### src/rtl/ucsbece154b_bpred_gen2_if.sv
// Fetch/execute interface of the second-generation branch predictor.
//  master : fetch and execute stages (drive fetch PC and resolved-branch updates)
//  slave  : the predictor (returns the combinational prediction)
//  fetch_valid_i / pc_i                  fetch PC and advance qualifier
//  pred_taken_o / pred_target_o          predicted redirect and target
//  pred_ghr_o / pred_ras_ptr_o           checkpoint carried down the pipe with the instruction
//  upd_*                                 resolved control instruction from execute
interface ucsbece154b_bpred_gen2_if #(
    parameter int unsigned NUM_GHR_BITS = 5,
    parameter int unsigned RAS_DEPTH    = 4
);
    localparam int unsigned RAS_PTR_W = $clog2(RAS_DEPTH);

    logic                    fetch_valid_i;
    logic [31:0]             pc_i;
    logic                    pred_taken_o;
    logic [31:0]             pred_target_o;
    logic [NUM_GHR_BITS-1:0] pred_ghr_o;
    logic [RAS_PTR_W-1:0]    pred_ras_ptr_o;
    logic                    upd_valid_i;
    logic [31:0]             upd_pc_i;
    logic [31:0]             upd_target_i;
    logic [1:0]              upd_type_i;
    logic                    upd_taken_i;
    logic                    upd_mispredict_i;
    logic [NUM_GHR_BITS-1:0] upd_ghr_i;
    logic [RAS_PTR_W-1:0]    upd_ras_ptr_i;

    modport master (
        output fetch_valid_i, pc_i,
        output upd_valid_i, upd_pc_i, upd_target_i, upd_type_i, upd_taken_i,
        output upd_mispredict_i, upd_ghr_i, upd_ras_ptr_i,
        input  pred_taken_o, pred_target_o, pred_ghr_o, pred_ras_ptr_o
    );

    modport slave (
        input  fetch_valid_i, pc_i,
        input  upd_valid_i, upd_pc_i, upd_target_i, upd_type_i, upd_taken_i,
        input  upd_mispredict_i, upd_ghr_i, upd_ras_ptr_i,
        output pred_taken_o, pred_target_o, pred_ghr_o, pred_ras_ptr_o
    );
endinterface

### src/rtl/ucsbece154b_bpred_gen2.sv
// Second-generation fetch-stage branch predictor: set-associative BTB with per-entry
// type, bimodal/gshare 2-bit PHT, speculative GHR with mispredict repair, and a RAS.
// Prediction is combinational on the fetch PC; training and repair land at posedge clk.
//  clk       clock
//  reset_ni  synchronous active-low reset
//  bus       predictor side (slave) of ucsbece154b_bpred_gen2_if
module ucsbece154b_bpred_gen2 #(
    parameter int unsigned NUM_BTB_ENTRIES = 32,
    parameter int unsigned NUM_WAYS        = 2,
    parameter int unsigned NUM_GHR_BITS    = 5,
    parameter int unsigned PRED_MODE       = 1,
    parameter int unsigned RAS_DEPTH       = 4
) (
    input logic                      clk,
    input logic                      reset_ni,
    ucsbece154b_bpred_gen2_if.slave  bus
);
    localparam int unsigned NUM_SETS = NUM_BTB_ENTRIES / NUM_WAYS;
    localparam int unsigned SET_W    = $clog2(NUM_SETS);
    localparam int unsigned TAG_W    = 30 - SET_W;
    localparam int unsigned PHT_N    = 2 ** NUM_GHR_BITS;
    localparam int unsigned GHR_W    = NUM_GHR_BITS;
    localparam int unsigned PTR_W    = $clog2(RAS_DEPTH);
    localparam int unsigned CNT_W    = $clog2(RAS_DEPTH + 1);

    localparam logic [1:0] T_BR   = 2'b00;
    localparam logic [1:0] T_JAL  = 2'b01;
    localparam logic [1:0] T_CALL = 2'b10;
    localparam logic [1:0] T_RET  = 2'b11;

    // Storage
    logic             btb_valid  [NUM_SETS][NUM_WAYS];
    logic [TAG_W-1:0] btb_tag    [NUM_SETS][NUM_WAYS];
    logic [31:0]      btb_target [NUM_SETS][NUM_WAYS];
    logic [1:0]       btb_type   [NUM_SETS][NUM_WAYS];
    logic             lru        [NUM_SETS];
    logic [1:0]       pht        [PHT_N];
    logic [31:0]      ras_data   [RAS_DEPTH];
    logic [GHR_W-1:0] ghr;
    logic [PTR_W-1:0] ras_ptr;
    logic [CNT_W-1:0] ras_cnt;

    // Next-state / combinational signals
    logic [GHR_W-1:0] ghr_n;
    logic [PTR_W-1:0] ras_ptr_n;
    logic [CNT_W-1:0] ras_cnt_n;
    logic             push_en_c;
    logic [PTR_W-1:0] push_idx_c;
    logic [31:0]      push_data_c;

    logic [SET_W-1:0] f_set_c;
    logic [TAG_W-1:0] f_tag_c;
    logic             f_hit_c;
    logic             f_way_c;
    logic [1:0]       f_type_c;
    logic [31:0]      f_tgt_c;
    logic [GHR_W-1:0] f_pht_idx_c;
    logic             f_dir_c;
    logic             taken_c;
    logic [31:0]      target_c;

    logic [SET_W-1:0] u_set_c;
    logic [TAG_W-1:0] u_tag_c;
    logic             u_hit_c;
    logic             u_way_c;
    logic             u_wr_c;
    logic             u_wr_way_c;
    logic [GHR_W-1:0] u_pht_idx_c;
    logic [1:0]       pht_cur_c;
    logic [1:0]       pht_n_c;
    logic             repair_c;
    logic             unused_pc_bits;

    assign unused_pc_bits = ^{bus.pc_i[1:0], bus.upd_pc_i[1:0]};

    // Fetch-side index/tag split
    assign f_set_c     = bus.pc_i[SET_W+1:2];
    assign f_tag_c     = bus.pc_i[31:SET_W+2];
    assign f_pht_idx_c = bus.pc_i[GHR_W+1:2] ^ ((PRED_MODE != 0) ? ghr : '0);

    // Fetch BTB tag match (lowest matching way wins; allocation never duplicates)
    always_comb begin
        f_hit_c = 1'b0;
        f_way_c = 1'b0;
        for (int w = 0; w < int'(NUM_WAYS); w++) begin
            if (!f_hit_c && btb_valid[f_set_c][w] && (btb_tag[f_set_c][w] == f_tag_c)) begin
                f_hit_c = 1'b1;
                f_way_c = 1'(w);
            end
        end
    end

    assign f_type_c = btb_type[f_set_c][f_way_c];
    assign f_tgt_c  = btb_target[f_set_c][f_way_c];
    assign f_dir_c  = pht[f_pht_idx_c][1];

    // Prediction: direction from PHT for branches, always taken for jumps; returns use RAS top
    always_comb begin
        taken_c  = 1'b0;
        target_c = 32'd0;
        if (f_hit_c) begin
            case (f_type_c)
                T_BR: begin
                    taken_c  = f_dir_c;
                    target_c = f_dir_c ? f_tgt_c : 32'd0;
                end
                T_JAL, T_CALL: begin
                    taken_c  = 1'b1;
                    target_c = f_tgt_c;
                end
                default: begin
                    taken_c  = 1'b1;
                    target_c = (ras_cnt != '0) ? ras_data[ras_ptr] : f_tgt_c;
                end
            endcase
        end
    end

    assign bus.pred_taken_o   = taken_c;
    assign bus.pred_target_o  = target_c;
    assign bus.pred_ghr_o     = ghr;
    assign bus.pred_ras_ptr_o = ras_ptr;

    // Update-side lookup
    assign u_set_c     = bus.upd_pc_i[SET_W+1:2];
    assign u_tag_c     = bus.upd_pc_i[31:SET_W+2];
    assign u_pht_idx_c = bus.upd_pc_i[GHR_W+1:2] ^ ((PRED_MODE != 0) ? bus.upd_ghr_i : '0);

    always_comb begin
        u_hit_c = 1'b0;
        u_way_c = 1'b0;
        for (int w = 0; w < int'(NUM_WAYS); w++) begin
            if (!u_hit_c && btb_valid[u_set_c][w] && (btb_tag[u_set_c][w] == u_tag_c)) begin
                u_hit_c = 1'b1;
                u_way_c = 1'(w);
            end
        end
    end

    // A not-taken branch that misses is never allocated
    assign u_wr_c     = bus.upd_valid_i &
                        (u_hit_c | bus.upd_taken_i | (bus.upd_type_i != T_BR));
    assign u_wr_way_c = u_hit_c ? u_way_c : ((NUM_WAYS == 2) ? lru[u_set_c] : 1'b0);

    // Saturating 2-bit counter step
    assign pht_cur_c = pht[u_pht_idx_c];
    always_comb begin
        pht_n_c = pht_cur_c;
        if (bus.upd_taken_i) begin
            if (pht_cur_c != 2'b11) pht_n_c = pht_cur_c + 2'd1;
        end else begin
            if (pht_cur_c != 2'b00) pht_n_c = pht_cur_c - 2'd1;
        end
    end

    assign repair_c = bus.upd_valid_i & bus.upd_mispredict_i;

    // Speculative GHR/RAS advance; a repair from execute takes priority over the fetch
    always_comb begin
        ghr_n       = ghr;
        ras_ptr_n   = ras_ptr;
        ras_cnt_n   = ras_cnt;
        push_en_c   = 1'b0;
        push_idx_c  = ras_ptr + PTR_W'(1);
        push_data_c = bus.pc_i + 32'd4;
        if (repair_c) begin
            ghr_n     = (bus.upd_type_i == T_BR) ?
                        {bus.upd_ghr_i[GHR_W-2:0], bus.upd_taken_i} : bus.upd_ghr_i;
            ras_ptr_n = bus.upd_ras_ptr_i;
            if (bus.upd_type_i == T_CALL) begin
                push_en_c   = 1'b1;
                push_idx_c  = bus.upd_ras_ptr_i + PTR_W'(1);
                push_data_c = bus.upd_pc_i + 32'd4;
                ras_ptr_n   = push_idx_c;
                if (ras_cnt != CNT_W'(RAS_DEPTH)) ras_cnt_n = ras_cnt + CNT_W'(1);
            end else if ((bus.upd_type_i == T_RET) && (ras_cnt != '0)) begin
                ras_ptr_n = bus.upd_ras_ptr_i - PTR_W'(1);
                ras_cnt_n = ras_cnt - CNT_W'(1);
            end
        end else if (bus.fetch_valid_i && f_hit_c) begin
            case (f_type_c)
                T_BR: ghr_n = {ghr[GHR_W-2:0], f_dir_c};
                T_CALL: begin
                    push_en_c = 1'b1;
                    ras_ptr_n = push_idx_c;
                    if (ras_cnt != CNT_W'(RAS_DEPTH)) ras_cnt_n = ras_cnt + CNT_W'(1);
                end
                T_RET: begin
                    if (ras_cnt != '0) begin
                        ras_ptr_n = ras_ptr - PTR_W'(1);
                        ras_cnt_n = ras_cnt - CNT_W'(1);
                    end
                end
                default: ;
            endcase
        end
    end

    // Control state: valid bits, LRU, PHT, GHR, RAS pointer/count
    always_ff @(posedge clk) begin
        if (!reset_ni) begin
            ghr     <= '0;
            ras_ptr <= '0;
            ras_cnt <= '0;
            for (int s = 0; s < int'(NUM_SETS); s++) begin
                lru[s] <= 1'b0;
                for (int w = 0; w < int'(NUM_WAYS); w++) btb_valid[s][w] <= 1'b0;
            end
            for (int i = 0; i < int'(PHT_N); i++) pht[i] <= 2'b01;
        end else begin
            ghr     <= ghr_n;
            ras_ptr <= ras_ptr_n;
            ras_cnt <= ras_cnt_n;
            if (u_wr_c) begin
                btb_valid[u_set_c][u_wr_way_c] <= 1'b1;
                lru[u_set_c] <= (NUM_WAYS == 2) ? ~u_wr_way_c : 1'b0;
            end
            if (bus.upd_valid_i && (bus.upd_type_i == T_BR)) pht[u_pht_idx_c] <= pht_n_c;
        end
    end

    // Payload storage: only meaningful behind valid bits / RAS count, so left unreset
    always_ff @(posedge clk) begin
        if (reset_ni) begin
            if (u_wr_c) begin
                btb_tag[u_set_c][u_wr_way_c]    <= u_tag_c;
                btb_target[u_set_c][u_wr_way_c] <= bus.upd_target_i;
                btb_type[u_set_c][u_wr_way_c]   <= bus.upd_type_i;
            end
            if (push_en_c) ras_data[push_idx_c] <= push_data_c;
        end
    end
endmodule

### src/flat_wrapper.sv
// flat-port wrapper written by rule: the top's interface ports become plain ports
module ucsbece154b_bpred_gen2_flat 
#(
    parameter int unsigned NUM_BTB_ENTRIES = 32,
    parameter int unsigned NUM_WAYS        = 2,
    parameter int unsigned NUM_GHR_BITS    = 5,
    parameter int unsigned PRED_MODE       = 1,
    parameter int unsigned RAS_DEPTH       = 4
)
  (clk, reset_ni, bus_fetch_valid_i, bus_pc_i, bus_upd_valid_i, bus_upd_pc_i, bus_upd_target_i, bus_upd_type_i, bus_upd_taken_i, bus_upd_mispredict_i, bus_upd_ghr_i, bus_upd_ras_ptr_i, bus_pred_taken_o, bus_pred_target_o, bus_pred_ghr_o, bus_pred_ras_ptr_o);
  ucsbece154b_bpred_gen2_if #(.NUM_GHR_BITS(NUM_GHR_BITS), .RAS_DEPTH(RAS_DEPTH)) bus_i ();
  input logic clk;
  input logic reset_ni;
  input wire logic [$bits(bus_i.fetch_valid_i)-1:0] bus_fetch_valid_i;
  input wire logic [$bits(bus_i.pc_i)-1:0] bus_pc_i;
  input wire logic [$bits(bus_i.upd_valid_i)-1:0] bus_upd_valid_i;
  input wire logic [$bits(bus_i.upd_pc_i)-1:0] bus_upd_pc_i;
  input wire logic [$bits(bus_i.upd_target_i)-1:0] bus_upd_target_i;
  input wire logic [$bits(bus_i.upd_type_i)-1:0] bus_upd_type_i;
  input wire logic [$bits(bus_i.upd_taken_i)-1:0] bus_upd_taken_i;
  input wire logic [$bits(bus_i.upd_mispredict_i)-1:0] bus_upd_mispredict_i;
  input wire logic [$bits(bus_i.upd_ghr_i)-1:0] bus_upd_ghr_i;
  input wire logic [$bits(bus_i.upd_ras_ptr_i)-1:0] bus_upd_ras_ptr_i;
  output wire logic [$bits(bus_i.pred_taken_o)-1:0] bus_pred_taken_o;
  output wire logic [$bits(bus_i.pred_target_o)-1:0] bus_pred_target_o;
  output wire logic [$bits(bus_i.pred_ghr_o)-1:0] bus_pred_ghr_o;
  output wire logic [$bits(bus_i.pred_ras_ptr_o)-1:0] bus_pred_ras_ptr_o;
  assign bus_i.fetch_valid_i = bus_fetch_valid_i;
  assign bus_i.pc_i = bus_pc_i;
  assign bus_i.upd_valid_i = bus_upd_valid_i;
  assign bus_i.upd_pc_i = bus_upd_pc_i;
  assign bus_i.upd_target_i = bus_upd_target_i;
  assign bus_i.upd_type_i = bus_upd_type_i;
  assign bus_i.upd_taken_i = bus_upd_taken_i;
  assign bus_i.upd_mispredict_i = bus_upd_mispredict_i;
  assign bus_i.upd_ghr_i = bus_upd_ghr_i;
  assign bus_i.upd_ras_ptr_i = bus_upd_ras_ptr_i;
  assign bus_pred_taken_o = bus_i.pred_taken_o;
  assign bus_pred_target_o = bus_i.pred_target_o;
  assign bus_pred_ghr_o = bus_i.pred_ghr_o;
  assign bus_pred_ras_ptr_o = bus_i.pred_ras_ptr_o;
  ucsbece154b_bpred_gen2 #(.NUM_BTB_ENTRIES(NUM_BTB_ENTRIES), .NUM_WAYS(NUM_WAYS), .NUM_GHR_BITS(NUM_GHR_BITS), .PRED_MODE(PRED_MODE), .RAS_DEPTH(RAS_DEPTH)) u_core (.clk(clk), .reset_ni(reset_ni), .bus(bus_i));
endmodule
### config.mk
export PLATFORM = asap7
export DESIGN_NAME = ucsbece154b_bpred_gen2_flat
export DESIGN_NICKNAME = d
export VERILOG_FILES = /design/src/rtl/ucsbece154b_bpred_gen2_if.sv /design/src/rtl/ucsbece154b_bpred_gen2.sv /design/src/flat_wrapper.sv
export SDC_FILE = /design/constraint.sdc
export NUM_CORES = 2
export LEC_CHECK = 0
export ABC_AREA = 1
export BUFFER_PORTS_ARGS = -buffer_cell BUFx4_ASAP7_75t_R
export CELL_PAD_IN_SITES_DETAIL_PLACEMENT = 2
export CELL_PAD_IN_SITES_GLOBAL_PLACEMENT = 2
export CORE_MARGIN = 3
export CORE_UTILIZATION = 35
export CORNER = BC
export DETAILED_ROUTE_END_ITERATION = 7
export GPL_TIMING_DRIVEN = 0
export HOLD_SLACK_MARGIN = 12.0
export PLACE_DENSITY_LB_ADDON = 0.15
export SETUP_SLACK_MARGIN = 2.0
export SYNTH_ARGS = -nofsm -noshare
export SYNTH_HDL_FRONTEND = slang
export SYNTH_SLANG_ARGS = --single-unit
### constraint.sdc
# times in ps, capacitances in fF
create_clock -name clk -period 435 [get_ports clk]
set_clock_uncertainty 20 [all_clocks]
set_input_delay 43.5 -clock clk [delete_from_list [all_inputs] [get_ports clk]]
set_output_delay 43.5 -clock clk [all_outputs]
set_load 3 [all_outputs]
Yosys cells after proc, flatten, opt, wreduce, memory -nomap -nowiden

Memory sizes are Yosys's and may differ from the RTL's. A register that Yosys moved wholly into a read port is not among the register bits.
Cells that the tools add are included.

Add/sub/neg operators: 10
Order comparisons: 3
Equal/unequal tests: 13
Muxes and demuxes: 80
Bitwise logic cells: 9
Reduce and logical (&&, ||, !) cells: 27

Operator list:

| cell                  | count |
|---|---|
| $mux 32               | 9 |
| $eq 26x26->1          | 4 |
| $add 32x3->32 const B | 2 |
| $mux 64               | 1 |
| $pmux 32 s2           | 1 |
| $mux 52               | 1 |
| $mux 2                | 20 |
| $demux 32 s1          | 1 |
| $mux 1                | 27 |
| $demux 26 s1          | 1 |
| $mux 26               | 1 |
| $mux 5                | 5 |
| $mux 3                | 6 |
| $mux 4                | 3 |
| $logic_and 1x1->1     | 10 |
| $xor 5x5->5           | 2 |
| $eq 2x2->1 const B    | 4 |
| $reduce_bool 2->1     | 4 |
| $add 2x1->2 const B   | 3 |
| $ne 3x3->1 const B    | 2 |
| $pmux 3 s2            | 1 |
| $reduce_bool 3->1     | 2 |
| $reduce_or 2->1       | 3 |
| $sub 2x1->2 const B   | 3 |
| other kinds (20)      | 26 |

Bits in registers: 10
Memory bits (writable): 2,160
Input bits: 111
Output and inout bits: 40
Logic and storage cells: 152
Memories: 7

Memory list:

| name              | depth | width | read ports | clocked after memory_dff | wr ports | line                         | RTL |
|---|---|---|---|---|---|---|---|
| u_core.btb_target | 16    | 64    | 1          | 0                        | 1        | ucsbece154b_bpred_gen2.sv:34 | `logic [31:0] btb_target [NUM_SETS][NUM_WAYS];` |
| u_core.btb_tag    | 16    | 52    | 2          | 0                        | 1        | ucsbece154b_bpred_gen2.sv:33 | `logic [TAG_W-1:0] btb_tag [NUM_SETS][NUM_WAYS];` |
| u_core.ras_data   | 4     | 32    | 1          | 1                        | 1        | ucsbece154b_bpred_gen2.sv:38 | `logic [31:0] ras_data [RAS_DEPTH];` |
| u_core.btb_type   | 16    | 4     | 1          | 0                        | 1        | ucsbece154b_bpred_gen2.sv:35 | `logic [1:0] btb_type [NUM_SETS][NUM_WAYS];` |
| u_core.pht        | 32    | 2     | 2          | 0                        | 32       | ucsbece154b_bpred_gen2.sv:37 | `logic [1:0] pht [PHT_N];` |
| u_core.btb_valid  | 16    | 2     | 2          | 0                        | 16       | ucsbece154b_bpred_gen2.sv:32 | `logic btb_valid [NUM_SETS][NUM_WAYS];` |
| 1 more memories   | -     | -     | -          | -                        | -        | -                            |  |

Longest topological paths before layout

An unclocked memory read counts as a cell.

Word-level depth: 19
Gate-level depth with buffers: 26

Worst setup path after synthesis

Ideal clock, no wire load.

Path type: input port to output port
Start: in bus_pc_i[2]
End: out bus_pred_target_o[13]
Arrival time: 390.4 ps
Required time: 371.5 ps
Setup slack: -18.9 ps
Cell stages on the path: 22
Cell sequence: BUFx6f -> INVx4 -> BUFx4f -> BUFx4f -> BUFx3 -> NAND2x1 -> AOI21x1 -> OAI21x1 -> AOI21x1 -> OAI21x1 -> NAND3x1 -> NOR2x1 -> NAND2x1 -> NOR2x1 -> NAND2x2 -> NAND3x1 -> NAND2x2 -> NAND2x2 -> NOR2x2 -> BUFx2 -> OR2x2 -> AND3x1

Word-level cells in the longest chain between the ends: 16
Elaborated cells between the ends (all ways): 30
Classes of those cells: 4 x eq/ne; 13 x mux; 2 x bitwise; 6 x reduce/logical; 5 x memory

RTL lines:

| element                                         | line                                                       | RTL |
|---|---|---|
| from (decl)                                     | flat_wrapper.sv:15                                         | `input wire logic [$bits(bus_i.pc_i)-1:0] bus_pc_i;` |
| $mem_v2 16x52                                   | -                                                          |  |
| $eq 26x26->1                                    | ucsbece154b_bpred_gen2.sv:86                               | `if (!f_hit_c && btb_valid[f_set_c][w] && (btb_tag[f_set_c][w] == f_tag_c)) begin` |
| $logic_and 1x1->1                               | ucsbece154b_bpred_gen2.sv:86                               |  |
| $mux 1                                          | ucsbece154b_bpred_gen2.sv:86                               |  |
| $logic_not 1->1                                 | ucsbece154b_bpred_gen2.sv:86                               |  |
| $logic_and 1x1->1 (2 in series)                 | ucsbece154b_bpred_gen2.sv:86                               |  |
| $mux 1                                          | ucsbece154b_bpred_gen2.sv:86                               |  |
| $not 1->2 (not written as such)                 | ucsbece154b_bpred_gen2.sv:93, ucsbece154b_bpred_gen2.sv:94 |  |
| $mux 2 (not written as such) (3 in series)      | ucsbece154b_bpred_gen2.sv:93                               | `assign f_type_c = btb_type[f_set_c][f_way_c];` |
| $eq 2x1->1 / $eq 2x2->1 (equally long branches) | ucsbece154b_bpred_gen2.sv:102                              | `case (f_type_c)` |
| $reduce_or 2->1                                 | ucsbece154b_bpred_gen2.sv:102                              |  |
| $pmux 32 s2                                     | ucsbece154b_bpred_gen2.sv:102                              |  |
| $mux 32 *                                       | ucsbece154b_bpred_gen2.sv:101                              | `if (f_hit_c) begin` |
| to (decl)                                       | flat_wrapper.sv:25                                         | `output wire logic [$bits(bus_i.pred_target_o)-1:0] bus_pred_target_o;` |

Mark *: on every way between the ends. The rest lies on a longest branch, timed or not. The select of a mux whose other input is x is not followed.

Final worst setup path

Start: in bus_pc_i[4]
End: out bus_pred_target_o[24]

Same word-level chain as after synthesis.

==> results.ini <==
[logic_synthesis]
synth_seq_area_share = 0.305
synth.avg_cell_area_um2 = 0.122
synth_area_leaders = DFFHQNx1, OAI21x1, NAND2x1
synthDominantCellAreaShare = 0.305
async_reset_ff_frac = 0
synth_most_common_cell = NAND2x1
synth_fp_nets = 17205
ys.flop_type = DFFHQNx1
synthesis.area_mm2 = 0.00208
yosysTopAreaCell = DFFHQNx1
ys_ff_latch = 2172
synth.top_cells.by_count = NAND2x1, OAI21x1, INVx1, DFFHQNx1, NAND3x1
ys_types = 45
yosysWarnings = 1
syn_inst = 17094

[critical_path]
cp-start-kind = primary input
path_common_cell = BUFx6f
cp_cell_sequence = BUFx4f > INVx5 > BUFx3 > BUFx6f > BUFx4f > BUFx6f > BUFx3 > BUFx2 > BUFx2 > AO221x1 > OA21x2 > AO21x1 > AOI21x1 > OAI21x1 > AND3x2 > BUFx6f
cp.arrival_ps = 565
worst_path_max_delay_cell = BUFx2
worstSetupPathType = in2out
slowest_delay_ps = 43
reg2reg_slack_ps = -82
end_kind = primary output
path_max_fanout = 10
path_buf_inv = 10
required_ps = 372
cp_top_family = buffers and inverters

[timing]
hold_viol = 0
worstMarginPinSlew_ps = 190
min_period_ps = 628
fin_tns_setup_ps = -143898
fmax_mhz = 1590
slew_headroom = 0.408
setup_viol = 2141
finalWorstSetupSlack_ps = -193
fin_crit_sh = 1.44
slew_violations = 0
grt_setup_unrepaired = true

[outcome]
outcome = finished with violations
violations = setup timing

[final_layout]
diodes = 0
layout.nets = 18699
area_growth_pct = 13.8
fin_area_mm2 = 0.00236
drive_gt1_frac = 0.243

[global_routing]
grt_start_max_net_pins = 25
grt_pass1_wl_um = 159000
grt_pass1_vias = 150755
grt.total_usage = 0.218
overflow = 0

[floorplanning]
io_pins = 151
die_h_um = 83.0
rows = 284
design.die.area_mm2 = 0.00690
coreArea_mm2 = 0.00590
die_w_um = 83.0
start_util = 0.352

[detailed_routing]
drt_iter0_drc = 3408
vias_per_cell = 10.0
drc = 0
routed_wl_um = 134000
first_pass_iters = 6
avgRoutedWirePerCell_um = 6.81
ant_nets = 0
num_vias = 196961

[clock_tree]
clockBufferDepth = 4
cts_buffers = 139
clk_pin_slew_worst_paths_ps = 13
cts_sinks = 2172
worstSkewPairLatency_ps = 119
cts_root_buf = BUFx16f
cts_max_level = 4
cts_tree = done

[pwr]
swShare = 0.333
pwr-share-seq = 0.394
power.share.clock = 0.344
powerDensity_mw_per_mm2 = 9910
peakVddDrop_mv = 4.18
power.internal_uw = 15600
pwr-share-comb = 0.262
power.leakage_uw = 1.61
p_sw_uw = 7800
power_uw = 23400

[placed_design]
place_area_mm2 = 0.00212
globalplace.congestion = 0.738
port_buffers = 66
place_hpwl_um = 95700

[flow_run]
max_cap_violations = 0

[min_path]
hp-class = reg2reg

## layer usage
metal | track usage | routed length [um] | up-vias
M1 | - | - | 58342
M2 | 0.409 | 40800 | 116721
M7 | 0 | 188 | -
M3 | 0.431 | 60900 | 18234
M4 | 0.0971 | 17900 | 3529
M6 | 0 | 123 | 30
M5 | 0.135 | 14000 | 105
## power groups by stage
stage	registers (uW)	clock network [uW]	logic, uW
after floorplan	9430	0	4140
after CTS	9240	7940	5740
after global routing	9250	8160	6180
final	9230	8070	6140
after global placement	9470	0	5460
after detailed placement	9470	0	5500
## placed cells by master, fill, tap and decap left out, types with 33 or more instances in the layout
master / Yosys / routed
AND3x1: 108 / 82
AO21x1: 342 / 331
AND2x2: 135 / 135
NAND2x1: 3089 / 2993
OA21x2: 746 / 746
BUFx4f: 113 / 187
BUFx24: 0 / 133
INVx1: 2479 / 2453
BUFx4: 44 / 87
AOI21x1: 639 / 639
AO221x1: 235 / 235
AO22x1: 359 / 355
DFFHQNx1: 2172 / 2169
OAI21x1: 2709 / 2709
OA22x2: 41 / 41
XOR2x2: 56 / 56
BUFx6f: 38 / 295
OA211x2: 109 / 109
AOI22x1: 47 / 47
NOR3x1: 49 / 44
NAND3x1: 1178 / 1119
NAND2x2: 13 / 109
BUFx3: 343 / 717
BUFx12f: 2 / 220
NOR2x1: 771 / 752
BUFx2: 967 / 1400
NAND3x2: 0 / 59
NOR2x2: 14 / 33
OAI22x1: 94 / 94
## path summary, 6_finish.rpt
check,startpoint,end,cells past startpoint
setup / recovery,bus_pc_i[4],bus_pred_target_o[24],16
hold / removal,u_core.pht[17][1],u_core.pht[17][1],1
setup reg to reg,u_core.btb_tag[15][41],u_core.btb_target[2][63],26
hold reg to reg,u_core.pht[17][1],u_core.pht[17][1],1
## through the flow
stage / hold slack, ps / cells / setup WS [ps] / utilization
finish: 16.6 / 19677 / -193 / 0.400
detailed placement: 16.0 / 18157 / -309 / 0.359
floorplan: 14.9 / 17094 / -7.25 / -
CTS: 12.1 / 19198 / -184 / 0.384
global route: 16.5 / 19677 / -180 / 0.400
global placement: 15.9 / 18157 / -310 / 0.359
## what timing repair did
action | in CTS | in global routing
setup endpoints to repair | 2135 | 2141
gates cloned | 6 | 49
resized for setup | 383 | 1064
hold endpoints to repair | 1730 | 0
pin swaps | 114 | 232
hold buffers | 676 | 0
setup buffers | 126 | 439
## state kept, by name, indices dropped and copies added (netlist names), named ones only
name / flops
u_core.btb_tag: 832
u_core.btb_target: 1024
u_core.btb_type: 64
u_core.btb_valid: 32
u_core.bus.pred_ghr_o: 5
u_core.bus.pred_ras_ptr_o: 2
u_core.lru: 16
u_core.pht: 64
u_core.ras_cnt: 3
u_core.ras_data: 128
## logic make-up (layout without fill, tap and decap cells)
| group | count (synthesis) | after routing | share of synthesized area |
|---|---|---|---|
| flip-flops | 2172 | 2172 | 0.305 |
| AO/OA/AOI/OAI | 5368 | 5368 | 0.301 |
| XOR/XNOR | 61 | 61 | 0.00471 |
| AND/OR/NAND/NOR | 5459 | 5459 | 0.275 |
| buffers and inverters | 4034 | 5620 | 0.115 |
## final cells by class
type / count / area [um^2]
Multi-Input combinational cell: 10888 / 1220
Sequential cell: 2172 / 633
Tap cell: 997 / 29.1
Clock buffer: 196 / 69.2
Fill cell: 36092 / 3540
Clock inverter: 37 / 3.31
Buffer: 1544 / 166
Timing Repair Buffer: 1356 / 131
Inverter: 2487 / 110
Note: power is estimated with default switching activity, not from simulation.
